### src/rtl/vga_pkg.sv
// Shared definitions for the VGA test-pattern source: pixel widths,
// pattern and state encodings, and the colour-bar palette.
package vga_pkg;

  localparam int COLOR_W = 10;
  localparam int PIXEL_W = 3 * COLOR_W;

  // Pattern selector encoding, matches the pattern_sel input.
  typedef enum logic [1:0] {
    PAT_BARS  = 2'd0,
    PAT_CHECK = 2'd1,
    PAT_SOLID = 2'd2,
    PAT_RAMP  = 2'd3
  } pat_e;

  // Frame streaming FSM states.
  typedef enum logic {
    IDLE   = 1'b0,
    STREAM = 1'b1
  } state_e;

  localparam logic [PIXEL_W-1:0] PIX_WHITE = 30'h3FFF_FFFF;
  localparam logic [PIXEL_W-1:0] PIX_BLACK = 30'h0000_0000;

  // Colour bars left to right, {R,G,B}.
  localparam logic [PIXEL_W-1:0] BAR_TABLE [8] = '{
    30'h3FFF_FFFF,  // white
    30'h3FFF_FC00,  // yellow
    30'h000F_FFFF,  // cyan
    30'h000F_FC00,  // green
    30'h3FF0_03FF,  // magenta
    30'h3FF0_0000,  // red
    30'h0000_03FF,  // blue
    30'h0000_0000   // black
  };

endpackage

### src/rtl/vga_pattern_rom.sv
// Combinational pixel generator: maps the current raster position and
// latched pattern settings to one 30-bit {R,G,B} pixel.
module vga_pattern_rom
  import vga_pkg::*;
#(
  parameter int XW         = 10,
  parameter int YW         = 9,
  parameter int CHECK_LOG2 = 5
) (
  input  pat_e               pat_i,
  input  logic [XW-1:0]      x_i,
  input  logic [YW-1:0]      y_i,
  input  logic [2:0]         bar_idx_i,
  input  logic [PIXEL_W-1:0] rgb_i,
  output logic [PIXEL_W-1:0] pixel_o
);

  logic [COLOR_W-1:0] ramp;
  logic               chk_odd;

  // Ramp is the column index truncated (or zero-extended) to one channel.
  assign ramp = COLOR_W'(x_i);

  // Square parity; widening to 32 bits keeps the bit select legal even
  // when the square size exceeds the raster dimensions.
  assign chk_odd = (((32'(x_i) >> CHECK_LOG2) ^ (32'(y_i) >> CHECK_LOG2)) & 32'd1) != 32'd0;

  // Select the pixel colour for the active pattern.
  always_comb begin
    pixel_o = PIX_BLACK;
    case (pat_i)
      PAT_BARS:  pixel_o = BAR_TABLE[bar_idx_i];
      PAT_CHECK: pixel_o = chk_odd ? PIX_BLACK : PIX_WHITE;
      PAT_SOLID: pixel_o = rgb_i;
      PAT_RAMP:  pixel_o = {ramp, ramp, ramp};
      default:   pixel_o = PIX_BLACK;
    endcase
  end

endmodule

### src/rtl/vga_pattern_source.sv
// Avalon-ST test-pattern source: emits whole frames in raster order, one
// packet per frame, with ready-latency-0 backpressure.
//
// Handshake: a beat transfers on a clock edge where stream_valid and
// stream_ready are both high. stream_valid never depends on stream_ready,
// and data/SOP/EOP are functions of registered state only, so they hold
// steady through any stall.
module vga_pattern_source
  import vga_pkg::*;
#(
  parameter int H_ACTIVE   = 640,
  parameter int V_ACTIVE   = 480,
  parameter int CHECK_LOG2 = 5
) (
  input  logic        clock_clk,
  input  logic        rest_reset,
  input  logic        enable,
  input  logic [1:0]  pattern_sel,
  input  logic [29:0] solid_rgb,
  output logic [29:0] stream_data,
  output logic        stream_startofpacket,
  output logic        stream_endofpacket,
  output logic        stream_valid,
  input  logic        stream_ready,
  output logic        busy,
  output logic [15:0] frame_count
);

  localparam int XW    = $clog2(H_ACTIVE);
  localparam int YW    = $clog2(V_ACTIVE);
  localparam int BAR_W = H_ACTIVE / 8;
  localparam int BCW   = (BAR_W > 1) ? $clog2(BAR_W) : 1;

  state_e             state_q;
  logic [XW-1:0]      x_q;
  logic [YW-1:0]      y_q;
  logic [BCW-1:0]     bar_cnt_q, bar_cnt_d;
  logic [2:0]         bar_idx_q, bar_idx_d;
  pat_e               pat_q;
  logic [PIXEL_W-1:0] rgb_q;
  logic [15:0]        frame_count_q;

  logic               at_eol;
  logic               at_eof;
  logic [PIXEL_W-1:0] pixel;

  assign at_eol = (x_q == XW'(H_ACTIVE - 1));
  assign at_eof = at_eol && (y_q == YW'(V_ACTIVE - 1));

  // Bar position one pixel to the right; a bar boundary rolls the counter
  // into the next palette entry, so no divider is needed.
  always_comb begin
    bar_cnt_d = bar_cnt_q + BCW'(1);
    bar_idx_d = bar_idx_q;
    if (bar_cnt_q == BCW'(BAR_W - 1)) begin
      bar_cnt_d = '0;
      bar_idx_d = bar_idx_q + 3'd1;
    end
  end

  // Frame FSM with raster counters; everything moves only on a transfer.
  always_ff @(posedge clock_clk or posedge rest_reset) begin
    if (rest_reset) begin
      state_q       <= IDLE;
      x_q           <= '0;
      y_q           <= '0;
      bar_cnt_q     <= '0;
      bar_idx_q     <= '0;
      pat_q         <= PAT_BARS;
      rgb_q         <= '0;
      frame_count_q <= '0;
    end else begin
      case (state_q)
        IDLE: begin
          if (enable) begin
            state_q   <= STREAM;
            pat_q     <= pat_e'(pattern_sel);
            rgb_q     <= solid_rgb;
            x_q       <= '0;
            y_q       <= '0;
            bar_cnt_q <= '0;
            bar_idx_q <= '0;
          end
        end
        STREAM: begin
          if (stream_ready) begin
            if (at_eof) begin
              frame_count_q <= frame_count_q + 16'd1;
              x_q           <= '0;
              y_q           <= '0;
              bar_cnt_q     <= '0;
              bar_idx_q     <= '0;
              // Settings only change here, so a frame is never mixed.
              if (enable) begin
                pat_q <= pat_e'(pattern_sel);
                rgb_q <= solid_rgb;
              end else begin
                state_q <= IDLE;
              end
            end else if (at_eol) begin
              x_q       <= '0;
              y_q       <= y_q + YW'(1);
              bar_cnt_q <= '0;
              bar_idx_q <= '0;
            end else begin
              x_q       <= x_q + XW'(1);
              bar_cnt_q <= bar_cnt_d;
              bar_idx_q <= bar_idx_d;
            end
          end
        end
        default: state_q <= IDLE;
      endcase
    end
  end

  vga_pattern_rom #(
    .XW        (XW),
    .YW        (YW),
    .CHECK_LOG2(CHECK_LOG2)
  ) u_rom (
    .pat_i    (pat_q),
    .x_i      (x_q),
    .y_i      (y_q),
    .bar_idx_i(bar_idx_q),
    .rgb_i    (rgb_q),
    .pixel_o  (pixel)
  );

  // Outputs are qualified by the state so an idle source shows all zeros.
  assign stream_valid         = (state_q == STREAM);
  assign busy                 = (state_q == STREAM);
  assign stream_startofpacket = stream_valid && (x_q == '0) && (y_q == '0);
  assign stream_endofpacket   = stream_valid && at_eof;
  assign stream_data          = stream_valid ? pixel : '0;
  assign frame_count          = frame_count_q;

endmodule

### config.mk
export PLATFORM = asap7
export DESIGN_NAME = vga_pattern_source
export DESIGN_NICKNAME = d
export VERILOG_FILES = /design/src/rtl/vga_pkg.sv /design/src/rtl/vga_pattern_rom.sv /design/src/rtl/vga_pattern_source.sv
export SDC_FILE = /design/constraint.sdc
export NUM_CORES = 1
export LEC_CHECK = 0
export BUFFER_PORTS_ARGS = -buffer_cell BUFx2_ASAP7_75t_R
export CAP_MARGIN = 20
export CORE_UTILIZATION = 50
export CORNER = BC
export CTS_CLUSTER_DIAMETER = 30
export DETAILED_ROUTE_END_ITERATION = 6
export PLACE_DENSITY_LB_ADDON = 0.15
export SYNTH_ARGS = -nofsm -noshare
export SYNTH_HDL_FRONTEND = slang
export SYNTH_HIERARCHICAL = 1
export SYNTH_MINIMUM_KEEP_SIZE = 0
export SYNTH_SLANG_ARGS = --single-unit
export TNS_END_PERCENT = 1
### constraint.sdc
# times in ps, capacitances in fF
create_clock -name clock_clk -period 220 [get_ports clock_clk]
set_clock_uncertainty 5 [all_clocks]
set_input_delay 33 -clock clock_clk [delete_from_list [all_inputs] [get_ports clock_clk]]
set_output_delay 33 -clock clock_clk [all_outputs]
set_load 0.5 [all_outputs]
### asap7_excerpts/config.mk
# Some lines of asap7/config.mk
# The design's config.mk overrides what is set with ?=.
export DONT_USE_CELLS          = *x1p*_ASAP7* *xp*_ASAP7*
export DONT_USE_CELLS          += SDF* ICG*
export MIN_ROUTING_LAYER       ?= M2
export MIN_CLK_ROUTING_LAYER   ?= M4
export MAX_ROUTING_LAYER       ?= M7
### asap7_excerpts/tech.lef
# Some lines of asap7/lef/asap7_tech_1x_201209.lef
LAYER M2
  TYPE ROUTING ;
  DIRECTION HORIZONTAL ;
  WIDTH 0.018 ;
  PITCH 0.045 0.036 ;
END M2
LAYER M3
  TYPE ROUTING ;
  DIRECTION VERTICAL ;
  PITCH 0.036 ;
  WIDTH 0.018 ;
END M3
LAYER M4
  TYPE ROUTING ;
  DIRECTION HORIZONTAL ;
  PITCH 0.048 ;
  WIDTH 0.024 ;
END M4
LAYER M5
  TYPE ROUTING ;
  DIRECTION VERTICAL ;
  PITCH 0.048 ;
  WIDTH 0.024 ;
END M5
LAYER M6
  TYPE ROUTING ;
  DIRECTION HORIZONTAL ;
  PITCH 0.064 ;
  WIDTH 0.032 ;
END M6
LAYER M7
  TYPE ROUTING ;
  DIRECTION VERTICAL ;
  PITCH 0.064 ;
  WIDTH 0.032 ;
  TYPE ROUTING ;
  DIRECTION VERTICAL ;
END M7
# Some lines of asap7/lef/asap7sc7p5t_28_R_1x_220121a.lef
SITE asap7sc7p5t
  CLASS CORE ;
  SIZE 0.054 BY 0.270 ;
END asap7sc7p5t
### asap7_excerpts/setRC.tcl
# Some lines of asap7/setRC.tcl
# kohm/um and fF/um, for estimates until the routed wires are extracted.
set_layer_rc -layer M2 -resistance 4.62311E-02 -capacitance 1.84542E-01
set_layer_rc -layer M3 -resistance 3.63251E-02 -capacitance 1.53955E-01
set_layer_rc -layer M4 -resistance 2.03083E-02 -capacitance 1.89434E-01
set_layer_rc -layer M5 -resistance 1.93005E-02 -capacitance 1.71593E-01
set_layer_rc -layer M6 -resistance 1.18619E-02 -capacitance 1.76146E-01
set_layer_rc -layer M7 -resistance 1.25311E-02 -capacitance 1.47030E-01
set_wire_rc -signal -resistance 3.23151E-02 -capacitance 1.73323E-01
set_wire_rc -clock -resistance 5.13971E-02 -capacitance 1.44549E-01
### asap7_excerpts/cells.lib
/* Parts of the Liberty data used for synthesis and timing (excerpt, values as in the source). It
   holds, for a selection of cell families, the type with the most total area after synthesis of run
   1. Some cells of the worst setup path after layout of run 1 are included. Delay tables are given
   for some arcs of that path, cut to the rows and columns near its slews and loads. All files have
   the units and conditions of the first. Other cells, attributes and tables are omitted. */
/* asap7/lib/NLDM/asap7sc7p5t_INVBUF_RVT_FF_nldm_220122.lib.gz */
library (asap7sc7p5t_INVBUF_RVT_FF_nldm_211120) {
  delay_model : table_lookup;
  capacitive_load_unit (1,ff);
  leakage_power_unit : "1pW";
  time_unit : "1ps";
  voltage_unit : "1V";
  input_threshold_pct_fall : 50;
  input_threshold_pct_rise : 50;
  nom_temperature : 0;
  nom_voltage : 0.77;
  output_threshold_pct_fall : 50;
  output_threshold_pct_rise : 50;
  slew_lower_threshold_pct_fall : 10;
  slew_lower_threshold_pct_rise : 10;
  slew_upper_threshold_pct_fall : 90;
  slew_upper_threshold_pct_rise : 90;
  operating_conditions (PVT_0P77V_0C) {
    process : 1;
    temperature : 0;
    voltage : 0.77;
  }
  lu_table_template (delay_template_7x7_x1) {
    variable_1 : input_net_transition;
    variable_2 : total_output_net_capacitance;
  }
  cell (BUFx2_ASAP7_75t_R) {
    area : 0.0729;
    pin (Y) {
      direction : output;
      function : "A";
      max_capacitance : 92.16;
      timing () {
        related_pin : "A";
        timing_sense : positive_unate;
        timing_type : combinational;
        cell_fall (delay_template_7x7_x1) {
          index_1 ("5, 10, 20");
          index_2 ("1.44, 2.88, 5.76");
          values ( \
            "13.3951, 15.6055, 19.421", \
            "15.033, 17.2451, 21.0313", \
            "18.1586, 20.3794, 24.1683" \
          );
        }
      }
    }
    pin (A) {
      direction : input;
      capacitance : 0.577042;
      rise_capacitance : 0.577042;
      fall_capacitance : 0.576706;
    }
  }
  cell (INVx3_ASAP7_75t_R) {
    area : 0.0729;
    pin (Y) {
      direction : output;
      function : "!A";
      max_capacitance : 92.16;
      timing () {
        related_pin : "A";
        timing_sense : negative_unate;
        timing_type : combinational;
        cell_fall (delay_template_7x7_x1) {
          index_1 ("5, 10");
          index_2 ("1.44, 2.88, 5.76");
          values ( \
            "3.94595, 5.15738, 7.41293", \
            "4.88319, 6.47355, 8.99894" \
          );
        }
      }
    }
    pin (A) {
      direction : input;
      capacitance : 1.95945;
      rise_capacitance : 1.95867;
      fall_capacitance : 1.95945;
    }
  }
}
/* asap7/lib/NLDM/asap7sc7p5t_OA_RVT_FF_nldm_211120.lib.gz */
library (asap7sc7p5t_OA_RVT_FF_nldm_211120) {
  cell (OA21x2_ASAP7_75t_R) {
    area : 0.10206;
    leakage_power () {
      value : 118.393;
    }
    pin (Y) {
      direction : output;
      function : "(A1 * B) + (A2 * B)";
      max_capacitance : 92.16;
    }
    pin (A1) {
      direction : input;
      capacitance : 0.618357;
      rise_capacitance : 0.61012;
      fall_capacitance : 0.618357;
    }
    pin (A2) {
      direction : input;
      capacitance : 0.64849;
      rise_capacitance : 0.64849;
      fall_capacitance : 0.648421;
    }
    pin (B) {
      direction : input;
      capacitance : 0.636321;
      rise_capacitance : 0.636321;
      fall_capacitance : 0.629252;
    }
  }
}
/* asap7/lib/NLDM/asap7sc7p5t_SIMPLE_RVT_FF_nldm_211120.lib.gz */
library (asap7sc7p5t_SIMPLE_RVT_FF_nldm_250407) {
  lu_table_template (delay_template_7x7) {
    variable_1 : input_net_transition;
    variable_2 : total_output_net_capacitance;
  }
  cell (AND3x1_ASAP7_75t_R) {
    area : 0.08748;
    cell_leakage_power : 64.4823;
    leakage_power () {
      value : 64.4823;
    }
    pin (Y) {
      direction : output;
      function : "(A * B * C)";
      max_capacitance : 46.08;
    }
    pin (A) {
      direction : input;
      capacitance : 0.653322;
      rise_capacitance : 0.652422;
      fall_capacitance : 0.653322;
    }
    pin (B) {
      direction : input;
      capacitance : 0.612447;
      rise_capacitance : 0.612447;
      fall_capacitance : 0.601276;
    }
    pin (C) {
      direction : input;
      capacitance : 0.645417;
      rise_capacitance : 0.645417;
      fall_capacitance : 0.633478;
    }
  }
  cell (AND3x4_ASAP7_75t_R) {
    area : 0.20412;
    pin (Y) {
      direction : output;
      function : "(A * B * C)";
      max_capacitance : 184.32;
      timing () {
        related_pin : "C";
        timing_sense : positive_unate;
        timing_type : combinational;
        cell_fall (delay_template_7x7) {
          index_1 ("10, 20, 40, 80");
          index_2 ("5.76, 11.52");
          values ( \
            "24.2998, 28.4729", \
            "27.7414, 31.9049", \
            "34.1864, 38.3858", \
            "43.9206, 48.3246" \
          );
        }
      }
    }
    pin (A) {
      direction : input;
      capacitance : 1.08526;
      rise_capacitance : 1.08323;
      fall_capacitance : 1.08526;
    }
    pin (B) {
      direction : input;
      capacitance : 1.04071;
      rise_capacitance : 1.04071;
      fall_capacitance : 1.00843;
    }
    pin (C) {
      direction : input;
      capacitance : 1.07619;
      rise_capacitance : 1.07619;
      fall_capacitance : 1.0428;
    }
  }
  cell (NAND2x1_ASAP7_75t_R) {
    area : 0.08748;
    cell_leakage_power : 73.0228;
    leakage_power () {
      value : 73.0228;
    }
    pin (Y) {
      direction : output;
      function : "(!A) + (!B)";
      max_capacitance : 46.08;
    }
    pin (A) {
      direction : input;
      capacitance : 1.07898;
      rise_capacitance : 1.07898;
      fall_capacitance : 1.04531;
    }
    pin (B) {
      direction : input;
      capacitance : 1.08055;
      rise_capacitance : 1.07894;
      fall_capacitance : 1.08055;
    }
  }
  cell (OR4x1_ASAP7_75t_R) {
    area : 0.10206;
    cell_leakage_power : 68.2901;
    leakage_power () {
      value : 68.2901;
    }
    pin (Y) {
      direction : output;
      function : "(A) + (B) + (C) + (D)";
      max_capacitance : 46.08;
      timing () {
        related_pin : "A";
        timing_sense : positive_unate;
        timing_type : combinational;
        cell_fall (delay_template_7x7) {
          index_1 ("5, 10, 20");
          index_2 ("0.72, 1.44, 2.88");
          values ( \
            "21.6998, 24.5747, 29.284", \
            "22.7491, 25.6279, 30.3266", \
            "25.4538, 28.3186, 33.0125" \
          );
        }
      }
    }
    pin (A) {
      direction : input;
      capacitance : 0.65693;
      rise_capacitance : 0.65693;
      fall_capacitance : 0.65538;
    }
    pin (B) {
      direction : input;
      capacitance : 0.613645;
      rise_capacitance : 0.602144;
      fall_capacitance : 0.613645;
    }
    pin (C) {
      direction : input;
      capacitance : 0.612334;
      rise_capacitance : 0.599666;
      fall_capacitance : 0.612334;
    }
    pin (D) {
      direction : input;
      capacitance : 0.630443;
      rise_capacitance : 0.61667;
      fall_capacitance : 0.630443;
    }
  }
}
/* asap7/lib/NLDM/asap7sc7p5t_SEQ_RVT_FF_nldm_220123.lib */
library (asap7sc7p5t_SEQ_RVT_FF_nldm_220123) {
  lu_table_template (delay_template_7x7) {
    variable_1 : input_net_transition;
    variable_2 : total_output_net_capacitance;
  }
  cell (DFFASRHQNx1_ASAP7_75t_R) {
    area : 0.37908;
    leakage_power () {
      value : 190.671;
    }
    pin (QN) {
      direction : output;
      function : "IQN";
      max_capacitance : 46.08;
      timing () {
        related_pin : "CLK";
        timing_sense : non_unate;
        timing_type : rising_edge;
        cell_rise (delay_template_7x7) {
          index_1 ("5, 10, 20, 40");
          index_2 ("1.44, 2.88");
          values ( \
            "40.4758, 46.3054", \
            "42.001, 47.8334", \
            "44.7092, 50.5411", \
            "48.6359, 54.4694" \
          );
        }
      }
    }
    pin (CLK) {
      direction : input;
      capacitance : 0.503152;
      rise_capacitance : 0.503152;
      fall_capacitance : 0.502958;
    }
    pin (D) {
      direction : input;
      capacitance : 0.623429;
      rise_capacitance : 0.623429;
      fall_capacitance : 0.620511;
    }
    pin (RESETN) {
      direction : input;
      capacitance : 0.802909;
      rise_capacitance : 0.802909;
      fall_capacitance : 0.800303;
    }
    pin (SETN) {
      direction : input;
      capacitance : 1.16446;
      rise_capacitance : 1.16211;
      fall_capacitance : 1.16446;
    }
    ff (IQN,IQNN) {
      clear : "!SETN";
      clocked_on : "CLK";
      next_state : "!D";
      preset : "!RESETN";
    }
  }
}
== After elaboration in Yosys (flattened, before gate mapping) ==
Memories as Yosys holds them, arrays and structs flattened.
Index checks and enable logic that the tools add are counted.

* Output and inout bits: 50
* Memory bits (read-only): 240
* Memories kept: 1
* Register bits after elaboration: 78
* Input port bits: 36
* Logic and storage cells: 80

* Bitwise logic cells: 3
* Equality and inequality tests: 11
* Order comparisons: 1
* Muxes and demuxes: 39
* Reduce and logical (&&, ||, !) cells: 12
* Add/subtract/negate cells: 5

{| class="wikitable"
|+ Memories
! memory !! depth !! bits a word !! rd ports !! clocked after memory_dff !! wr ports !! line !! RTL
|-
| (name not given) || 8 || 30 || 1 || 0 || 0 || vga_pattern_rom.sv:32 || <nowiki>PAT_BARS: pixel_o = BAR_TABLE[bar_idx_i];</nowiki>
|}

{| class="wikitable"
|+ Operators with widths
! kind !! number
|-
| $mux 30 || 7
|-
| $pmux 30 s4 || 1
|-
| $pmux 30 s2 || 1
|-
| $mux 10 || 4
|-
| $mux 9 || 4
|-
| $mux 7 || 5
|-
| $pmux 10 s2 || 1
|-
| $pmux 9 s2 || 1
|-
| $add 16x1->16 const B || 1
|-
| $mux 3 || 5
|-
| $pmux 7 s2 || 1
|-
| $add 10x1->10 const B || 1
|-
| $eq 10x10->1 const B || 1
|-
| $logic_not 10->1 || 1
|-
| $add 9x1->9 const B || 1
|-
| $eq 9x9->1 const B || 1
|-
| $logic_not 9->1 || 1
|-
| $reduce_and 3->1 || 3
|-
| $add 7x1->7 const B || 1
|-
| $eq 7x7->1 const B || 1
|-
| $mux 2 || 3
|-
| $pmux 3 s2 || 1
|-
| $eq 2x2->1 const B || 2
|-
| $ge 4x4->1 const B || 1
|-
| other kinds (15) || 22
|}

== Logic depth before layout (Yosys ltp) ==
Gate-level depths: netlist of run 1.

* Word-level depth: 6
* Mapped depth: 9
* Gate-level depth less buffers: 5

== By module ==
The synthesis of run 1 kept the hierarchy.

{| class="wikitable"
|+ By module, submodules not included
! module !! times used !! seq. area each (um2) !! area an instance (um2) !! cells each
|-
| vga_pattern_source || 1 || 29.568 || 60.609 || 432
|-
| vga_pattern_rom || 1 || 0.000 || 8.908 || 94
|}

== Worst setup path before layout of run 1 ==
OpenSTA, ideal clock, no wires.

* Path kind: register to register
* Start: register x_q[0]
* End: register frame_count_q[8], in the netlist frame_count[8]
* Period minus slack after synthesis: 241.8 ps
* Stages on the path, launching flop included: 7
* Path buffers: 1
* Data arrival time: 222.2 ps
* Setup time: 14.7 ps
* Path slack: -21.8 ps
* Data required time: 200.3 ps
* Cell sequence: DFFASRHQNx1 > OR3x2 > OR5x1 > BUFx6f > OR3x1 > OR5x1 > XNOR2x2

* Cells in the longest elaborated chain, start to end: 3

{| class="wikitable"
|+ Ends and longest elaborated chain
! item !! line !! RTL
|-
| start, declared || vga_pattern_source.sv:35 || <nowiki>logic [XW-1:0] x_q;</nowiki>
|-
| start signal, assigned || vga_pattern_source.sv:106 || <nowiki>x_q <= x_q + XW'(1);</nowiki>
|-
| $eq 10x10->1 || vga_pattern_source.sv:47 || <nowiki>assign at_eol = (x_q == XW'(H_ACTIVE - 1));</nowiki>
|-
| $logic_and 1x1->1 || vga_pattern_source.sv:48 || <nowiki>assign at_eof = at_eol && (y_q == YW'(V_ACTIVE - 1));</nowiki>
|-
| $reduce_and 3->1 (no source line) || - ||
|-
| end signal, assigned || vga_pattern_source.sv:88 || <nowiki>frame_count_q <= frame_count_q + 16'd1;</nowiki>
|-
| end, declared || vga_pattern_source.sv:41 || <nowiki>logic [15:0] frame_count_q;</nowiki>
|}

No other way between the ends.
A chain may end at the register's enable or synchronous reset.

== Worst setup path after layout of run 1 ==
* Start: register x_q[5]
* End: output port stream_data[0]

* Cells in the longest elaborated chain, start to end: 4

{| class="wikitable"
|+ Ends and longest elaborated chain
! item !! line !! RTL
|-
| $xor 1x1->1 || vga_pattern_rom.sv:26 || <nowiki>assign chk_odd = (((32'(x_i) >> CHECK_LOG2) ^ (32'(y_i) >> CHECK_LOG2)) & 32'd1) != 32'd0;</nowiki>
|-
| $mux 30 || vga_pattern_rom.sv:33 || <nowiki>PAT_CHECK: pixel_o = chk_odd ? PIX_BLACK : PIX_WHITE;</nowiki>
|-
| $pmux 30 s4 || vga_pattern_rom.sv:31 || <nowiki>case (pat_i)</nowiki>
|-
| named net pixel[0] || vga_pattern_source.sv:45 || <nowiki>logic [PIXEL_W-1:0] pixel;</nowiki>
|-
| $mux 30 || vga_pattern_source.sv:135 || <nowiki>assign stream_data = stream_valid ? pixel : '0;</nowiki>
|-
| end, declared || vga_pattern_source.sv:20 || <nowiki>output logic [29:0] stream_data,</nowiki>
|}

The timed path passes the listed nets, and every way through them passes these cells.

== The excerpt's cells in the synthesized netlist of run 1 ==
{| class="wikitable"
|+ Instances and area
! cell type !! number !! area of all instances (um2)
|-
| DFFASRHQNx1 || 78 || 29.568
|-
| AND3x1 || 50 || 4.374
|-
| OA21x2 || 40 || 4.082
|-
| NAND2x1 || 43 || 3.762
|-
| OR4x1 || 36 || 3.674
|-
| BUFx2 || 21 || 1.531
|-
| types not in the excerpt (26) || 258 || 22.526
|-
| all cells || 526 || 69.517
|}

== Cell delays on the worst setup path of the routed design of run 1 ==
Extracted parasitics: loads include the wires, and delays are computed at the effective capacitance, not at the whole load.

* Path kind: register to output
* Launch clock arrival: 48.4 ps

{| class="wikitable"
|+ Arc by arc
! cell type !! pins !! edge in and out !! wire delay to the input (ps) !! slew at the input (ps) !! output load (fF) !! cell delay (ps)
|-
| DFFASRHQNx1 || CLK to QN || rise to rise || 0.0 || 19.4 || 1.55 || 44.9
|-
| BUFx3 || A to Y || rise to rise || 0.1 || 19.0 || 2.98 || 17.2
|-
| INVx3 || A to Y || rise to fall || 0.3 || 9.7 || 2.62 || 6.0
|-
| XNOR2x1 || B to Y || fall to fall || 0.2 || 7.1 || 4.34 || 21.2
|-
| AND3x4 || C to Y || fall to fall || 0.4 || 26.1 || 6.49 || 29.7
|-
| OR4x1 || A to Y || fall to fall || 0.6 || 14.5 || 1.22 || 25.9
|-
| AND2x2 || B to Y || fall to fall || 0.3 || 12.8 || 0.63 || 15.2
|-
| BUFx2 || A to Y || fall to fall || 0.0 || 5.4 || 0.79 || 12.5
|}

* Data arrival time: 223.1 ps
* Data required time: 182.0 ps
* Path slack: -41.1 ps

==> results of run 1 <==
==> state kept, by name, summed over array words and instances, names as in the netlist <==
name / cells
bar_cnt_q: 7
bar_idx_q: 3
busy: 1
frame_count: 16
pat_q: 2
rgb_q: 30
x_q: 10
y_q: 9
==> metal layers <==
metal  up-vias  global-route usage [%]  part of all wire, %
M1        2142                       -                    -
M2        3065                    22.4                   37
M3         334                    20.6                   51
M4          74                    2.40                  7.9
M5           0                    4.17                  4.5
M6           0                       0                    0
M7           -                       0                    0
==> through the flow <==
stage	std cells	hold WS, ps	util, %
final	851	2.92	66.2
after global routing	851	0.283	66.2
after floorplan	599	29.3	-
after global placement	792	37.5	61.5
after detailed placement	792	37.9	61.5
after CTS	847	1.47	65.6
==> layout make-up <==
cell class / instances / area (um^2) / area share [%]
inverter: 74 / 3.37 / 3.74
clock inverter: 5 / 0.671 / 0.745
tap: 86 / 2.51 / 2.79
clock buffer: 11 / 1.39 / 1.54
tie: 78 / 3.41 / 3.79
sequential: 78 / 29.6 / 32.8
multi-input combinational: 335 / 33.9 / 37.7
timing repair buffer: 184 / 15.2 / 16.8
==> where the power goes <==
part,total (mW),internal (mW),switching (mW)
combinational,0.839,0.485,0.354
sequential,0.631,0.562,0.0689
clock,0.383,0.175,0.209
==> critical path: cells and delay by family (launching register included) <==
| family | cells | cell delay (ps) |
|---|---|---|
| flops | 1 | 45 |
| buf+inv | 3 | 36 |
| xor+xnor | 1 | 21 |
| simple gates | 3 | 71 |
==> final timing paths <==
path | slack (ps) | cells past startpoint | start | endpoint
max reg2reg | -24 | 6 | x_q[0]$_DFFE_PP0P_ | frame_count[15]$_DFFE_PP0P_
max in group asynchronous | 135 | 4 | rest_reset | bar_idx_q[0]$_DFFE_PP0P_
max | -41 | 7 | x_q[5]$_DFFE_PP0P_ | stream_data[0]
min | 3 | 3 | solid_rgb[0] | rgb_q[0]$_DFFE_PP0P_
min in group asynchronous | 8 | 3 | rest_reset | frame_count[13]$_DFFE_PP0P_
min reg2reg | 38 | 2 | frame_count[15]$_DFFE_PP0P_ | frame_count[15]$_DFFE_PP0P_
==> timing repair <==
item                                   CTS  global route
setup endpoints to repair               85            89
endpoints found under the hold margin   51             0
pin swaps                               12            10
gates cloned                             3             1
gates resized for setup                 18            13
hold buffers                            34             0
setup buffers                            2             3
==> impl_metrics.prom, run 1 <==
# TYPE chip_impl_metric gauge
chip_impl_metric{name="worst-path-max-fanout",unit=""} 7
chip_impl_metric{name="clock_sinks",unit=""} 78
chip_impl_metric{name="clock_path_buffers",unit=""} 2
chip_impl_metric{name="routed_via_density",unit=""} 6.60
chip_impl_metric{name="cts_inserted_buffers",unit=""} 9
chip_impl_metric{name="m2_routed_length",unit="um"} 565
chip_impl_info{name="violations_in_the_final_reports",value="setup timing"} 1
chip_impl_metric{name="tightest_slew",unit="ps"} 98.2
chip_impl_metric{name="total_congestion_overflow",unit=""} 0
chip_impl_metric{name="power-per-cell-area",unit="nW/um^2"} 20600
chip_impl_info{name="crit_path_cell_trace",value="BUFx3 -> INVx3 -> XNOR2x1 -> AND3x4 -> OR4x1 -> AND2x2 -> BUFx2"} 1
chip_impl_metric{name="core_region_area",unit="um^2"} 136
chip_impl_metric{name="drt_pass1_iterations",unit=""} 3
chip_impl_metric{name="detail_route.wl_per_cell",unit="um"} 1.80
chip_impl_metric{name="fmax",unit="MHz"} 3830
chip_impl_metric{name="m4RoutedLength",unit="um"} 122
chip_impl_metric{name="io_buffers",unit=""} 85
chip_impl_metric{name="dr_total_vias",unit=""} 5615
chip_impl_info{name="layout_common_cells",value="114 x BUFx2, 78 x DFFASRHQNx1, 78 x TIEHIx1"} 1
chip_impl_metric{name="total_track_usage",unit="%"} 10.1
chip_impl_info{name="timing.critical_path.from_type",value="flip-flop"} 1
chip_impl_metric{name="total_power",unit="mW"} 1.85
chip_impl_metric{name="normalized_max_slew_margin",unit="%"} 69.3
chip_impl_info{name="cts-root-buf",value="BUFx4"} 1
chip_impl_info{name="clock_tree_from_tritoncts",value="built"} 1
chip_impl_metric{name="layout_min_cycle_time",unit="ps"} 261
chip_impl_info{name="grt_setup_unrepaired",value="true"} 1
chip_impl_metric{name="peakVddDrop",unit="mV"} 8.50
chip_impl_metric{name="route.final.wire_length",unit="um"} 1540
chip_impl_info{name="outcome",value="finished, violations left"} 1
chip_impl_metric{name="clk_transition_reported_paths",unit="ps"} 20
chip_impl_info{name="commonest_non_fill_non_tap_cell_in_the_layout",value="BUFx2"} 1
chip_impl_metric{name="pre_cts_slack",unit="ps"} -12.0
chip_impl_info{name="worst_path_max_delay_cell",value="DFFASRHQNx1"} 1
chip_impl_metric{name="post-route-cell-area",unit="um^2"} 90.0
chip_impl_metric{name="grt_pass1_vias",unit=""} 5306
chip_impl_metric{name="grt_max_degree",unit=""} 31
chip_impl_metric{name="ys.warnings.count",unit=""} 33
chip_impl_metric{name="cap_violations",unit=""} 0
chip_impl_metric{name="die_height",unit="um"} 13.8
chip_impl_metric{name="timing.critical_path.arrival",unit="ps"} 223
chip_impl_metric{name="detailedRoute.firstIterationViolations",unit=""} 156
chip_impl_info{name="setup.worst_path.class",value="reg2out"} 1
chip_impl_metric{name="worst_ep_required_time",unit="ps"} 182
chip_impl_metric{name="clkLatencyLatePin",unit="ps"} 49
chip_impl_metric{name="wire_length_of_the_first_global_routing_pass",unit="um"} 2500
chip_impl_metric{name="initial_utilization",unit="%"} 51.0
chip_impl_metric{name="timing.setup.tns",unit="ps"} -1946
chip_impl_metric{name="synth_cells",unit=""} 522
chip_impl_metric{name="synthesis.area",unit="um^2"} 69.3
chip_impl_metric{name="crit_path_max_incr_delay",unit="ps"} 45
chip_impl_metric{name="postPlaceCellArea",unit="um^2"} 83.6
chip_impl_metric{name="syn_avg_cell_area",unit="um^2"} 0.133
chip_impl_metric{name="area_growth",unit="%"} 29.8
chip_impl_metric{name="die_outline_area",unit="um^2"} 190
chip_impl_metric{name="cts-htree-levels",unit=""} 3
chip_impl_metric{name="wl_m3",unit="um"} 778
chip_impl_metric{name="slew_viol_final",unit=""} 0
chip_impl_metric{name="die_width",unit="um"} 13.8
chip_impl_metric{name="core.rowCount",unit=""} 43
chip_impl_metric{name="final_antenna_net_count",unit=""} 0
chip_impl_metric{name="nets",unit=""} 796
chip_impl_metric{name="final_layout_size_suffix_gt1_share",unit="%"} 42.2
chip_impl_metric{name="finalSetupViolCount",unit=""} 82
chip_impl_info{name="end_kind",value="output pin"} 1
chip_impl_metric{name="final.fill_count",unit=""} 754
chip_impl_metric{name="gp_congestion",unit=""} 0.561
chip_impl_metric{name="timing.final.hold_violations",unit=""} 0
chip_impl_metric{name="layout_worst_path_cycle_share",unit="%"} 119
chip_impl_metric{name="route.detailed.drc",unit=""} 0
chip_impl_metric{name="worst_slack",unit="ps"} -41.1
chip_impl_info{name="hp-class",value="in2reg"} 1
chip_impl_metric{name="leakagePower",unit="nW"} 55.7
chip_impl_metric{name="num_antenna_cells",unit=""} 0
chip_impl_metric{name="io_pins",unit=""} 86
chip_impl_metric{name="place_hpwl",unit="um"} 1120
No activity file was read; power rests on OpenSTA's default activity.
==> inputs of run 2 (changes only) <==
CORE_UTILIZATION = 39   (was 50)
==> run 2 against run 1 <==
  * The flow still finishes with violations (setup timing)
  * Non-clock buffer count decreased by 1
  * Clock-buffer cell count grew 3
  * Via count fell by 1.8%
  * Critical endpoint is now stream_data[6]
  * Largest cell class unchanged
==> impl_metrics.prom, run 2 (same netlist as run 1, synthesis figures left out) <==
# TYPE chip_impl_metric gauge
chip_impl_metric{name="cts_inserted_buffers",unit=""} 9
chip_impl_metric{name="pre_cts_slack",unit="ps"} -17.2
chip_impl_metric{name="final_layout_size_suffix_gt1_share",unit="%"} 41.9
chip_impl_metric{name="finalCoreUtilization",unit="%"} 50.8
chip_impl_metric{name="grt_pass1_vias",unit=""} 5167
chip_impl_metric{name="clkLatencyLatePin",unit="ps"} 48
chip_impl_metric{name="total_track_usage",unit="%"} 8.43
chip_impl_metric{name="largest_register_ff_count",unit=""} 30
chip_impl_metric{name="nets",unit=""} 792
chip_impl_metric{name="tightest_slew",unit="ps"} 94.0
chip_impl_metric{name="detailedRoute.firstIterationViolations",unit=""} 106
chip_impl_metric{name="initial_utilization",unit="%"} 39.5
chip_impl_metric{name="normalized_max_slew_margin",unit="%"} 70.6
chip_impl_metric{name="m2_routed_length",unit="um"} 623
chip_impl_metric{name="cap_violations",unit=""} 0
chip_impl_metric{name="timing.critical_path.arrival",unit="ps"} 225
chip_impl_metric{name="clk_transition_reported_paths",unit="ps"} 18
chip_impl_metric{name="timing.critical_path.buf_inv",unit=""} 3
chip_impl_metric{name="p_sw",unit="uW"} 603
chip_impl_metric{name="clock_sinks",unit=""} 78
chip_impl_info{name="cp_top_family",value="simple AND/OR/NAND/NOR gates"} 1
chip_impl_metric{name="cell_internal_pwr",unit="mW"} 1.24
chip_impl_metric{name="timing.final.hold_violations",unit=""} 0
chip_impl_info{name="layout_common_cells",value="116 x BUFx2, 78 x DFFASRHQNx1, 78 x TIEHIx1"} 1
chip_impl_metric{name="wire_length_of_the_first_global_routing_pass",unit="um"} 2500
chip_impl_info{name="min_delay_worst_endpoint",value="rgb_q[18]$_DFFE_PP0P_"} 1
chip_impl_metric{name="leakagePower",unit="nW"} 54.7
chip_impl_metric{name="die_width",unit="um"} 15.3
chip_impl_metric{name="switching_share",unit="%"} 32.8
chip_impl_metric{name="routed_via_density",unit=""} 6.42
chip_impl_info{name="clock_tree_from_tritoncts",value="built"} 1
chip_impl_metric{name="peakVddDrop",unit="mV"} 4.77
chip_impl_metric{name="total_congestion_overflow",unit=""} 0
chip_impl_info{name="outcome",value="finished, violations left"} 1
chip_impl_metric{name="io_pins",unit=""} 86
chip_impl_metric{name="worst_slack",unit="ps"} -43.5
chip_impl_metric{name="power.share.combinational",unit="%"} 44.6
chip_impl_metric{name="fmax",unit="MHz"} 3800
chip_impl_metric{name="detail_route.wl_per_cell",unit="um"} 1.84
chip_impl_info{name="max_flop_register",value="rgb_q"} 1
chip_impl_metric{name="gp_congestion",unit=""} 0.545
chip_impl_info{name="violations_in_the_final_reports",value="setup timing"} 1
chip_impl_info{name="cts-root-buf",value="BUFx4"} 1
chip_impl_info{name="commonest_non_fill_non_tap_cell_in_the_layout",value="BUFx2"} 1
chip_impl_metric{name="finalSetupViolCount",unit=""} 90
chip_impl_metric{name="layout_min_cycle_time",unit="ps"} 263
chip_impl_metric{name="layout_worst_path_cycle_share",unit="%"} 120
chip_impl_metric{name="die_outline_area",unit="um^2"} 235
chip_impl_info{name="timing.rr.end",value="frame_count[15]$_DFFE_PP0P_"} 1
chip_impl_metric{name="area_growth",unit="%"} 28.8
chip_impl_metric{name="cts-htree-levels",unit=""} 3
chip_impl_metric{name="io_buffers",unit=""} 85
chip_impl_info{name="route.top_layer_used",value="M5"} 1
chip_impl_metric{name="place_hpwl",unit="um"} 1160
chip_impl_metric{name="power.sequential.fraction",unit="%"} 34.4
chip_impl_info{name="holdCritStartpoint",value="solid_rgb[18]"} 1
chip_impl_metric{name="route.detailed.drc",unit=""} 0
chip_impl_metric{name="number_of_cells_on_the_worst_hold_path",unit=""} 3
chip_impl_metric{name="core_region_area",unit="um^2"} 176
chip_impl_metric{name="worst-r2r-cell-count",unit=""} 7
chip_impl_metric{name="worst_ep_required_time",unit="ps"} 182
chip_impl_metric{name="drt_pass1_iterations",unit=""} 4
chip_impl_info{name="hp-class",value="in2reg"} 1
chip_impl_metric{name="power.share.clock",unit="%"} 21.1
chip_impl_metric{name="dr_total_vias",unit=""} 5514
chip_impl_metric{name="num_antenna_cells",unit=""} 0
chip_impl_metric{name="clock_path_buffers",unit=""} 2
chip_impl_info{name="timing.critical_path.from_type",value="flip-flop"} 1
chip_impl_info{name="end_kind",value="output pin"} 1
chip_impl_info{name="setup.worst_path.class",value="reg2out"} 1
chip_impl_metric{name="slew_viol_final",unit=""} 0
chip_impl_metric{name="wl_m3",unit="um"} 795
chip_impl_metric{name="power-per-cell-area",unit="nW/um^2"} 20600
chip_impl_info{name="worst_path_max_delay_cell",value="DFFASRHQNx1"} 1
chip_impl_metric{name="crit_path_max_incr_delay",unit="ps"} 52
chip_impl_info{name="grt_setup_unrepaired",value="true"} 1
chip_impl_info{name="crit_path_cell_trace",value="INVx2 -> XNOR2x1 -> AND3x2 -> BUFx6f -> OR4x1 -> AND2x2 -> BUFx3"} 1
chip_impl_metric{name="grt_max_degree",unit=""} 36
chip_impl_info{name="rr_startpoint",value="x_q[1]$_DFFE_PP0P_"} 1
chip_impl_metric{name="core.rowCount",unit=""} 49
chip_impl_metric{name="die_height",unit="um"} 15.3
chip_impl_metric{name="worst-path-max-fanout",unit=""} 19
chip_impl_metric{name="r2r_setup_slack",unit="ps"} -35
chip_impl_metric{name="final_antenna_net_count",unit=""} 0
chip_impl_metric{name="m4RoutedLength",unit="um"} 104
chip_impl_metric{name="route.final.wire_length",unit="um"} 1580
[run 2: layout make-up]
| cell class | instances | area, um^2 |
|---|---|---|
| Tie cell | 78 | 3.41 |
| Clock buffer | 14 | 1.75 |
| Clock inverter | 2 | 0.146 |
| Sequential cell | 78 | 29.6 |
| Inverter | 74 | 3.32 |
| Tap cell | 98 | 2.86 |
| Fill cell | 954 | 86.5 |
| Timing Repair Buffer | 183 | 15.0 |
| Multi-Input combinational cell | 332 | 33.3 |
[run 2: timing repair]
item	CTS	global route
pin swaps	7	14
hold endpoints to repair	57	0
hold buffers	34	0
setup buffers	3	2
setup endpoints to repair	85	92
gates cloned	0	0
gates resized for setup	9	8
[run 2: through the flow]
| step | power [mW] | TNS, ps | cell area (um^2) | instances | hold slack, ps |
|---|---|---|---|---|---|
| after floorplan | 1.23 | -809 | 72.7 | 599 | 29.3 |
| after global placement | 1.43 | -145 | 84.1 | 804 | 38.1 |
| after detailed placement | 1.43 | -180 | 84.1 | 804 | 38.5 |
| after CTS | 1.84 | -1787 | 88.9 | 857 | 2.58 |
| after global routing | 1.90 | -2851 | 89.3 | 859 | 0.605 |
| final | 1.84 | -2431 | 89.3 | 859 | 4.20 |
[run 2: power groups by stage]
stage          Clock [mW]  Combinational (mW)  Sequential [mW]
3_5_place_dp            0               0.790            0.644
2_1_floorplan           0               0.571            0.657
6_report            0.388               0.819            0.632
5_1_grt             0.409               0.857            0.638
3_3_place_gp            0               0.788            0.643
4_1_cts             0.393               0.815            0.632
[run 2: worst reg2reg max path, stage by stage, from the launching register on]
cell,delay [ps]
DFFASRHQNx1,45
OR3x2,27
OR5x2,40
BUFx3,16
BUFx6f,14
OR5x2,50
OR4x1,34
XNOR2x1,10
[run 2: worst max-delay path by stage]
stage | from | to | slack, ps | cells past startpoint
2_1_floorplan | x_q[0]$_DFFE_PP0P_ | frame_count[15]$_DFFE_PP0P_ | -21 | 7
3_3_place_gp | x_q[2]$_DFFE_PP0P_ | frame_count[15]$_DFFE_PP0P_ | -16 | 5
3_5_place_dp | x_q[1]$_DFFE_PP0P_ | frame_count[15]$_DFFE_PP0P_ | -17 | 5
4_1_cts | x_q[1]$_DFFE_PP0P_ | stream_endofpacket | -47 | 6
5_1_grt | x_q[1]$_DFFE_PP0P_ | stream_endofpacket | -49 | 6
6_report | y_q[5]$_DFFE_PP0P_ | stream_data[6] | -43 | 7
[run 2: metal layers]
| layer | global-route usage [%] | vias up |
|---|---|---|
| M4 | 2.48 | 66 |
| M2 | 19.3 | 3066 |
| M6 | 0 | 0 |
| M3 | 16.9 | 253 |
| M7 | 0 | - |
| M5 | 2.51 | 0 |
| M1 | - | 2129 |
==> inputs of run 3 (changes only) <==
CELL_PAD_IN_SITES_DETAIL_PLACEMENT = 2   (was not set)
CELL_PAD_IN_SITES_GLOBAL_PLACEMENT = 2   (was not set)
CORE_UTILIZATION = 34   (was 39)
PLACE_DENSITY_LB_ADDON = 0.1   (was 0.15)
==> run 3 against run 2 <==
  * The flow still finishes with violations (setup timing)
  * Critical endpoint is now stream_endofpacket
  * Routed wire length rose by 16%
  * Sequential power is essentially flat
  * Power up 1.3%
  * Clock power fell by 3%
  * Hold slack worse by 1.0 ps
  * Worst setup slack better by 0.38 ps
  * Maximum frequency is 0.14% higher
  * First-iteration DRC count grew 1.9%
  * Sequential share of layout area down 0.79 points
==> impl_metrics.prom, run 3 (same netlist as run 1, synthesis figures left out) <==
# TYPE chip_impl_metric gauge
chip_impl_info{name="outcome",value="finished, violations left"} 1
chip_impl_info{name="violations_in_the_final_reports",value="setup timing"} 1
chip_impl_info{name="timing.rr.end",value="y_q[1]$_DFFE_PP0P_"} 1
chip_impl_metric{name="post-route-cell-area",unit="um^2"} 91.5
chip_impl_metric{name="cts_inserted_buffers",unit=""} 9
chip_impl_metric{name="gp_congestion",unit=""} 0.568
chip_impl_metric{name="leakagePower",unit="nW"} 57.2
chip_impl_metric{name="place_hpwl",unit="um"} 1410
chip_impl_info{name="grt_setup_unrepaired",value="true"} 1
chip_impl_metric{name="worst_slack",unit="ps"} -43.1
chip_impl_metric{name="io_pins",unit=""} 86
chip_impl_metric{name="detail_route.wl_per_cell",unit="um"} 2.09
chip_impl_metric{name="initial_utilization",unit="%"} 34.8
chip_impl_metric{name="timing.critical_path.arrival",unit="ps"} 225
chip_impl_metric{name="drt_pass1_iterations",unit=""} 3
chip_impl_metric{name="final_antenna_net_count",unit=""} 0
chip_impl_metric{name="clk_transition_reported_paths",unit="ps"} 20
chip_impl_metric{name="fmax",unit="MHz"} 3800
chip_impl_metric{name="postPlaceCellArea",unit="um^2"} 85.6
chip_impl_metric{name="layout_worst_path_cycle_share",unit="%"} 120
chip_impl_metric{name="cap_violations",unit=""} 0
chip_impl_metric{name="grt_pass1_vias",unit=""} 5723
chip_impl_info{name="setup.worst_path.class",value="reg2out"} 1
chip_impl_metric{name="total_congestion_overflow",unit=""} 0
chip_impl_info{name="hp-class",value="in2reg"} 1
chip_impl_metric{name="detailedRoute.firstIterationViolations",unit=""} 108
chip_impl_metric{name="power-per-cell-area",unit="nW/um^2"} 20400
chip_impl_metric{name="core_region_area",unit="um^2"} 199
chip_impl_metric{name="worst-r2r-cell-count",unit=""} 7
chip_impl_metric{name="core.rowCount",unit=""} 52
chip_impl_metric{name="route.final.wire_length",unit="um"} 1840
chip_impl_metric{name="route.detailed.drc",unit=""} 0
chip_impl_info{name="timing.critical_path.from_type",value="flip-flop"} 1
chip_impl_metric{name="routed_via_density",unit=""} 6.40
chip_impl_metric{name="clock_sinks",unit=""} 78
chip_impl_metric{name="slew_viol_final",unit=""} 0
chip_impl_info{name="end_kind",value="output pin"} 1
chip_impl_metric{name="wire_length_of_the_first_global_routing_pass",unit="um"} 2930
chip_impl_metric{name="largest_register_ff_count",unit=""} 30
chip_impl_info{name="worst_setup_path_startpoint",value="x_q[0]$_DFFE_PP0P_"} 1
chip_impl_metric{name="normalized_max_slew_margin",unit="%"} 63.4
chip_impl_metric{name="cts-htree-levels",unit=""} 3
chip_impl_metric{name="io_buffers",unit=""} 85
chip_impl_metric{name="die_width",unit="um"} 16.3
chip_impl_metric{name="num_antenna_cells",unit=""} 0
chip_impl_info{name="max_flop_register",value="rgb_q"} 1
chip_impl_metric{name="layout_min_cycle_time",unit="ps"} 263
chip_impl_info{name="crit_path_end",value="stream_endofpacket"} 1
chip_impl_metric{name="nets",unit=""} 807
chip_impl_metric{name="peakVddDrop",unit="mV"} 4.26
chip_impl_metric{name="r2r_setup_slack",unit="ps"} -11
chip_impl_metric{name="timing.final.hold_violations",unit=""} 0
chip_impl_metric{name="tightest_slew",unit="ps"} 117
chip_impl_metric{name="dr_total_vias",unit=""} 5634
chip_impl_info{name="layout_common_cells",value="116 x BUFx2, 78 x DFFASRHQNx1, 78 x TIEHIx1"} 1
chip_impl_metric{name="grt_max_degree",unit=""} 35
chip_impl_metric{name="worst-path-max-fanout",unit=""} 6
chip_impl_info{name="clock_tree_from_tritoncts",value="built"} 1
chip_impl_info{name="cts-root-buf",value="BUFx4"} 1
chip_impl_metric{name="finalSetupViolCount",unit=""} 80
chip_impl_metric{name="clkLatencyLatePin",unit="ps"} 49
chip_impl_metric{name="total_track_usage",unit="%"} 8.63
chip_impl_info{name="commonest_non_fill_non_tap_cell_in_the_layout",value="BUFx2"} 1
chip_impl_metric{name="die_height",unit="um"} 16.3
chip_impl_metric{name="clock_path_buffers",unit=""} 2
chip_impl_metric{name="worst_ep_required_time",unit="ps"} 182
chip_impl_metric{name="area_growth",unit="%"} 31.9
chip_impl_metric{name="pre_cts_slack",unit="ps"} -9.97
chip_impl_metric{name="die_outline_area",unit="um^2"} 265
chip_impl_metric{name="final_layout_size_suffix_gt1_share",unit="%"} 43.4
chip_impl_info{name="rr_startpoint",value="x_q[0]$_DFFE_PP0P_"} 1
run 3: worst max-delay path, cell delays in order (launching register included):
cell and delay [ps]:
DFFASRHQNx1 46, OR3x2 27, OR5x1 42, OR3x2 35, NOR2x1 10, BUFx2 14
run 3: worst min-delay path by stage:
stage / start / end / slack [ps] / cells past startpoint
finish: solid_rgb[28] / rgb_q[28]$_DFFE_PP0P_ / 3 / 3
global route: enable / busy$_DFF_PP0_ / 0.2 / 3
CTS: solid_rgb[26] / rgb_q[26]$_DFFE_PP0P_ / 0.7 / 3
detailed placement: frame_count[15]$_DFFE_PP0P_ / frame_count[15]$_DFFE_PP0P_ / 38 / 2
global placement: frame_count[15]$_DFFE_PP0P_ / frame_count[15]$_DFFE_PP0P_ / 38 / 2
floorplan: enable / busy$_DFF_PP0_ / 29 / 1
run 3: layer usage:
| layer | global-route usage [%] | wire length (um) | up-vias |
|---|---|---|---|
| M1 | - | - | 2157 |
| M4 | 1.99 | 102 | 66 |
| M6 | 0 | 0 | 0 |
| M2 | 19.3 | 735 | 3191 |
| M5 | 2.24 | 59 | 0 |
| M7 | 0 | 0 | - |
| M3 | 18.3 | 941 | 220 |
run 3: final cells by class:
type	count	area, um^2
fillers	1397	108
multi-input cells	332	33.6
flip-flops and latches	78	29.6
repair buffers	198	16.7
tie cells	78	3.41
inverters	74	3.37
well taps	104	3.03
clock buffers	11	1.33
clock inverters	5	0.481
run 3: stage by stage:
stage                     hold slack [ps]  power (mW)  setup TNS, ps  instances  utilization [%]
after floorplan                      29.3        1.23           -809        599                -
after global placement               37.9        1.44          -43.6        824             42.9
after detailed placement             38.2        1.46           -153        824             42.9
after CTS                           0.737        1.87          -1605        880             45.8
after global routing                0.224        1.93          -2101        880             45.9
final                                3.18        1.86          -1587        880             45.9
run 3: timing repair:
action | CTS | global route
pin swaps | 8 | 12
hold buffers | 34 | 0
endpoints found under the hold margin | 34 | 0
setup endpoints to repair | 86 | 89
gates cloned | 2 | 0
gates resized for setup | 29 | 4
setup buffers | 4 | 0
run 3: where the power goes:
group	total (mW)	leakage [nW]	internal (mW)	switching, mW
clock	0.377	1.44	0.165	0.212
sequential	0.631	9.35	0.562	0.0694
combinational	0.854	46.4	0.493	0.361
total	1.86	57.2	1.22	0.642
